$ cat config.mk
export PLATFORM = ihp-sg13g2
export DESIGN_NAME = branch_predictor
export DESIGN_NICKNAME = d
export VERILOG_FILES = /design/src/rtl/branch_predictor.sv
export SDC_FILE = /design/constraint.sdc
export NUM_CORES = 2
export LEC_CHECK = 0
export ABC_AREA = 1
export BUFFER_PORTS_ARGS = -buffer_cell sg13g2_buf_2
export CAP_MARGIN = 0
export CORE_MARGIN = 35
export CORE_UTILIZATION = 55
export DETAILED_ROUTE_END_ITERATION = 10
export GPL_TIMING_DRIVEN = 1
export PLACE_DENSITY = 0.73
export SLEW_MARGIN = 0
export SYNTH_ARGS = -nofsm -noshare
export SYNTH_HDL_FRONTEND = slang
export SYNTH_SLANG_ARGS = --single-unit
$ cat constraint.sdc
create_clock -name clk_in -period 2.2 [get_ports clk_in]
set_input_delay 0.22 -clock clk_in [delete_from_list [all_inputs] [get_ports clk_in]]
set_output_delay 0.22 -clock clk_in [all_outputs]
set_load 0.005 [all_outputs]
$ cat src/rtl/branch_predictor.sv
// branch_predictor: tournament local/gshare branch direction predictor; define PRED_STATS_EN for stat_total/stat_correct
module branch_predictor #(
  parameter int TABLE_BIT = 8
) (
  input  logic                 clk_in,
  input  logic                 rst_in,
  input  logic                 rdy_in,
  input  logic                 clear_in,
  input  logic                 query_valid,
  input  logic [31:0]          query_pc,
  output logic                 pred_valid,
  output logic                 pred_taken,
  output logic [TABLE_BIT-1:0] pred_g_ind,
  output logic [TABLE_BIT-1:0] pred_l_ind,
  input  logic                 upd_valid,
  input  logic                 upd_res,
  input  logic                 upd_correct,
  input  logic [TABLE_BIT-1:0] upd_g_ind,
  input  logic [TABLE_BIT-1:0] upd_l_ind
`ifdef PRED_STATS_EN
  ,
  output logic [31:0]          stat_total,
  output logic [31:0]          stat_correct
`endif
);
  localparam int N = 1 << TABLE_BIT;
  logic [1:0] lcnt [N];
  logic [1:0] gcnt [N];
  logic [1:0] chooser [N];
  logic [TABLE_BIT-1:0] ghr;
  logic [TABLE_BIT-1:0] q_l;
  logic [TABLE_BIT-1:0] q_g;
  logic lp;
  logic gp;
  function automatic logic [1:0] sat_step(input logic [1:0] c, input logic up);
    return up ? (c == 2'd3 ? c : c + 2'd1) : (c == 2'd0 ? c : c - 2'd1);
  endfunction
  assign q_l = query_pc[TABLE_BIT:1];
  assign q_g = q_l ^ ghr;
  assign lp  = lcnt[upd_l_ind][1];
  assign gp  = gcnt[upd_g_ind][1];
  always_ff @(posedge clk_in) begin
    if (rst_in) begin
      for (int i = 0; i < N; i++) begin
        lcnt[i]    <= 2'b01;
        gcnt[i]    <= 2'b01;
        chooser[i] <= 2'b01;
      end
      ghr        <= '0;
      pred_valid <= 1'b0;
      pred_taken <= 1'b0;
      pred_g_ind <= '0;
      pred_l_ind <= '0;
`ifdef PRED_STATS_EN
      stat_total   <= '0;
      stat_correct <= '0;
`endif
    end else if (rdy_in) begin
      pred_valid <= query_valid && !clear_in;
      if (query_valid) begin
        pred_taken <= chooser[q_l][1] ? gcnt[q_g][1] : lcnt[q_l][1];
        pred_g_ind <= q_g;
        pred_l_ind <= q_l;
      end
      if (upd_valid) begin
        lcnt[upd_l_ind] <= sat_step(lcnt[upd_l_ind], upd_res);
        gcnt[upd_g_ind] <= sat_step(gcnt[upd_g_ind], upd_res);
        if (lp != gp)
          chooser[upd_l_ind] <= sat_step(chooser[upd_l_ind], gp == upd_res);
        ghr <= {ghr[TABLE_BIT-2:0], upd_res};
`ifdef PRED_STATS_EN
        stat_total   <= stat_total + 32'd1;
        stat_correct <= stat_correct + {31'd0, upd_correct};
`endif
      end
    end
  end
endmodule

* After elaboration in Yosys (flattened, before gate mapping)
Memory sizes are Yosys's and may differ from the RTL's.
Index checks and enable logic that the tools add are counted.
** Word-level totals
- Register bits :: 26
- Memory bits (writable) :: 1536
- Output and inout bits :: 18
- Word-level logic and storage cells :: 60
- Memories kept :: 3
** Memory list
- chooser :: depth 256, width 2, rd ports 2, clocked after Yosys merged registers in 0, wr ports 256, line 29 : logic [1:0] chooser [N];
- gcnt :: depth 256, width 2, rd ports 2, clocked after Yosys merged registers in 0, wr ports 256, line 28 : logic [1:0] gcnt [N];
- lcnt :: depth 256, width 2, rd ports 2, clocked after Yosys merged registers in 0, wr ports 256, line 27 : logic [1:0] lcnt [N];
** Cells by class
- $add $sub $neg :: 6
- Eq/ne operators :: 5
- Multiplexer cells :: 30
- Bitwise logic cells :: 1
- Reduce and logical (&&, ||, !) cells :: 10
** Operators with widths (count)
- $mux W2 :: 12
- $mux W8 :: 3
- $mux W1 :: 15
- $xor A8 B8 Y8 :: 1
- $add A2 B1 Y2 const B :: 3
- $eq A2 B2 Y1 const B :: 3
- $logic_not A2 Y1 :: 3
- $reduce_or A2 Y1 :: 3
- $sub A2 B1 Y2 const B :: 3
- $reduce_and A2 Y1 :: 2
- $eq A1 B1 Y1 :: 1
- $logic_and A1 B1 Y1 :: 1
- $logic_not A1 Y1 :: 1
- $ne A1 B1 Y1 :: 1

* Depth between registers and ports, before layout
An unclocked memory read counts as a cell.
- Depth in word-level cells :: 9
- Mapped depth :: 25
- Mapped depth without buffers :: 17

* Worst setup path after synthesis
Ideal clock, no wire load.
- Path type :: input to register
- Start :: input port upd_l_ind[0]
- End :: memory chooser[100][0]
- Library setup time :: 121 ps
- Arrival :: 1876 ps
- Slack :: 203 ps
- Cell stages on the path :: 21
- Buffers on the path :: 10
- Cell sequence :: buf_8 -> nand2_2 -> inv_4 -> buf_16 -> buf_16 -> buf_16 -> buf_16 -> buf_16 -> buf_16 -> a22oi_1 -> a21oi_1 -> or4_1 -> a22oi_1 -> nand3_1 -> nand2b_1 -> nand2_1 -> nand2_2 -> buf_8 -> buf_16 -> buf_16 -> a21oi_2
** RTL lines
- start: declaration :: line 19 : input logic [TABLE_BIT-1:0] upd_l_ind
- end: declaration :: line 29

==> results <==
- The flow ran to the end, but the final reports show violations.
- The checks that failed: max-fanout violations, negative setup slack.
- The DRC marker count from the first detailed-route iteration is 8660.
- The final cell count without fillers is 14500.
- Entering global routing, the biggest net connects 17 pins.
- The count of nets left with antenna violations once routing finished came out at 0.
- On the final layout, the worst clock skew is 31.9 ps.
- Along the worst path, the maximum fanout reaches 8.
- The number of ports placed on the die boundary is 74.
- The initial cell density of the core is a little under three fifths.
- Among all stages on the critical path, the largest delay is contributed by sg13g2_nor2_1.
- The library cell used most frequently in the layout, excluding fill and tap cells, is sg13g2_tiehi.
- The number of global-route vias before repair is ~90000.
- Counting tap cells, the placed design contains a total of between 10000 and 15000 instances.
- Summed over all layers, the global routing overflow is 0.
- The largest single stage delay on the critical path is 210 ps.
- The class of the tightest hold or removal check is input pin to register.
- The worst hold path terminates at pred_taken$_SDFFE_PP0P_.
- The worst hold path begins at query_valid.
- The maximum clock insertion buffer count is 4.
- For this run, the number of Yosys warnings is 1.
- A synthesized cell averages between 15 and 20 µm².
- The number of max-fanout violations in the final report is 2.
- Once layout is complete, the utilization of the core stands at 69.6%.
- The post-synthesis cell count is approximately 11000.
- The area of the mapped netlist is between 0.15 and 0.2 mm².
- The count of final setup violators is 848.
- The design draws 0.0697 W.
- The routed via count is 95100.
- The clock reaches the later pin of the worst-skew pair after roughly 470 ps.
- The root buffer cell is sg13g2_buf_16.
- The critical path goes through buf_4 > inv_2 > nor2_2 > buf_8 > buf_4 > buf_4 > a22oi_1 > a21oi_1 > nor4_1 > buf_2 > nor2_1 > nor2_1 > nand2_2 > nor2_1 > nand2_2 > nand3_1 > nand2_1 > nand2_2 > buf_16 > buf_4 > buf_8 > buf_16 > buf_16 > a21oi_2.
- The final cycle utilization of the critical path is 108%.
- The data required time at the worst endpoint is 2530 ps.
- The flop and latch count out of synthesis is approximately 1600.
- The number of pins with negative max-slew slack in the final report is 0.
- Dividing the detail-routed wire length by the instance count gives 33.4 µm.
- The global routing usage summed across all routing layers is about 15%.
- The slew at the pin closest to its max-slew limit is 404 ps.
- The clock tree synthesis step divided the H-tree into 5 levels.
- The buffers plus inverters on the worst setup path is 11.
- The fraction of final layout cells with drive strength greater than 1 is 16.1%.
- The critical path's top delay family is buffers and inverters.
- The static leakage power is 7280 nW.
- The relative area change from synthesis to final layout is 25.8%.
- The core outline area is between 0.3 and 0.4 mm².
- Across all hold checks on the routed design, the worst slack comes to about 250 ps.
- The worst relative slew slack is 83.9%.
- The quantity of I/O buffers inserted on ports is 48.
- The power per cell area is between 300 and 400 mW/mm².
- The post-detailed-route via-to-cell ratio is 6.54.
- The initial antenna violation count is 2.
- Setup repair after global routing could not meet its margin everywhere.
- The worst reg2reg path endpoint is chooser[86][1]$_SDFFCE_PN0P_.
- The final RePlAce weighted congestion is approximately 0.56.
- The hold violation total from the final report is 0.
- In the layout the commonest cells are sg13g2_tiehi, sg13g2_dfrbpq_1, sg13g2_buf_1, sg13g2_nand3_1, sg13g2_nor2_1.
- The area of all placed cells without fillers is 0.210 mm².
- The TritonCTS buffer count is roughly 250.
- The worst setup path is captured at a register.
- The half-perimeter wire length after placement is 373 mm.
- The worst register-to-register path has a setup slack of -70 ps.
- The sequential cell area fraction in the yosys report is 45.8%.
- The well tap count is 0.
- The post-route minimum period is 2380 ps.
- The final net count is about 15000.
- The area of the die is 0.386 mm².
- The TritonCTS sink count is roughly 1600.
- The final worst slack is -176 ps.
- The count of standard-cell rows is 145.
- The most numerous cell type found on the critical path is sg13g2_buf_4.
- The fmax is 0.421 GHz.
- The endpoint arrival time on the critical path is roughly 2700 ps.
- The height of the die is 621 µm.
- The first-pass GRT wire length is roughly 690 mm.
- The critical path in this run is classified as input pin to register.
- The worst setup path startpoint is upd_l_ind[1].
- The worst register-to-register path begins at lcnt[249][1]$_SDFFCE_PN0P_.
- STA classifies the critical path startpoint as an input pin.
- The first-pass iteration count of the detailed router is 5.
- In this run, distinct cell masters in the synthesized netlist total 32.
- The number of violations of the max-capacitance limit is 0.
- Clock-pin slew was measured on the worst setup and hold paths at around 20 ps.
- The number of cells on the worst reg-to-reg path is 19.
- The cell area after placement is roughly 0.19 mm².
- The residual DRC count is 0.
- The wire length after detailed routing is 486 mm.
- The number of stages on the worst hold path is 4.
- Across the VDD grid, the largest voltage drop is 25200 µV.
- The TritonCTS clock tree is built.
- The floorplan step set the die width to 621 µm.
==> per-stage QoR <==
step | worst slack, ps | TNS, ps
after floorplan | 203 | 0
after global placement | -849 | -949530
after detailed placement | -1080 | -1082880
after CTS | 0.129 | 0
after global routing | -167 | -60100
final | -176 | -52600
==> kinds of logic (layout without fill, tap and decap cells) <==
| group | Yosys count | in the layout | synth area share [%] |
|---|---|---|---|
| compound gates | 2605 | 2605 | 15.9 |
| flops | 1562 | 1562 | 45.8 |
| simple gates | 4948 | 4948 | 25.7 |
| other cells | 1 | 1571 | 0.00435 |
| xor+xnor | 7 | 7 | 0.0609 |
| buf+inv | 1772 | 3842 | 12.5 |
==> synth_stat cells <==
cell	number	share of area, %
sg13g2_nand3b_1	174	1.3
sg13g2_a22oi_1	852	5.5
sg13g2_o21ai_1	742	4.0
sg13g2_a21oi_1	756	4.1
sg13g2_nor2_1	1215	5.3
sg13g2_or3_1	6	0.046
sg13g2_inv_2	29	0.13
sg13g2_dfrbpq_1	1562	46
sg13g2_nand2b_1	358	1.9
sg13g2_inv_4	12	0.078
sg13g2_nor2b_2	15	0.11
sg13g2_buf_4	141	1.2
sg13g2_a21oi_2	252	2.2
sg13g2_or4_1	4	0.035
sg13g2_nand2_2	26	0.17
sg13g2_nor4_2	10	0.13
sg13g2_inv_8	2	0.022
sg13g2_nand2_1	653	2.8
sg13g2_nor2_2	296	1.9
sg13g2_nor4_1	14	0.091
sg13g2_nor3_2	1	0.0098
sg13g2_nor3_1	869	4.7
sg13g2_nand3_1	1296	7.0
sg13g2_a21o_1	3	0.023
sg13g2_nor2b_1	11	0.060
sg13g2_buf_1	283	1.2
sg13g2_buf_16	89	2.4
sg13g2_tiehi	1	0.0043
sg13g2_buf_2	153	0.83
sg13g2_buf_8	283	4.0
sg13g2_xor2_1	7	0.061
sg13g2_inv_1	780	2.5
==> cell type report <==
type | count | area (µm²)
Tie cell | 1562 | 11300
Timing Repair Buffer | 2768 | 35300
Sequential cell | 1562 | 76500
Antenna cell | 9 | 49.0
Fill cell | 13800 | 91800
Multi-Input combinational cell | 7560 | 70800
Inverter | 823 | 4630
Clock inverter | 1 | 5.44
Clock buffer | 250 | 11300
==> power by group <==
group / internal, W / switching [W]
clock network: 0.0165 / 0.00903
logic: 0.00330 / 0.00433
registers: 0.0365 / 0.0000218
==> worst register-to-register path: cells and delay by family (launching register included) <==
family                 cells  stage delay [ps]
AOI/OAI and AO/OA          3              350
buffers and inverters      6              570
DFF                        1              190
and+or+nand+nor           10             1060
==> worst max-delay path by stage <==
| stage | end | cells after the start |
|---|---|---|
| 6_report | chooser[207][0]$_SDFFCE_PN1P_ | 24 |
| 5_1_grt | chooser[207][0]$_SDFFCE_PN1P_ | 21 |
| 4_1_cts | chooser[49][1]$_SDFFCE_PN0P_ | 25 |
| 3_5_place_dp | chooser[250][1]$_SDFFCE_PN0P_ | 24 |
| 3_3_place_gp | gcnt[53][0]$_SDFFCE_PN1P_ | 22 |
| 2_1_floorplan | chooser[100][0]$_SDFFCE_PN1P_ | 21 |
==> sequential cells by signal (all words and copies together) (netlist names) <==
signal / flops
pred_taken: 1
chooser: 512
pred_l_ind: 8
pred_valid: 1
lcnt: 512
ghr: 8
pred_g_ind: 8
gcnt: 512
==> metal layers <==
metal / track usage (%) / up-vias / wire, µm
Metal5: 0.247 / - / 4860
Metal4: 2.17 / 369 / 53300
Metal3: 25.4 / 6531 / 217000
Metal2: 34.3 / 43700 / 211000
Metal1: - / 44500 / -
==> what timing repair did <==
action,in CTS,in global routing
setup buffers,20,75
hold endpoints to repair,2,0
gates cloned,0,0
gates resized for setup,94,569
setup endpoints to repair,1285,1374
pin swaps,33,201
hold buffers,3,0
Note: power is estimated with default switching activity, not from simulation.
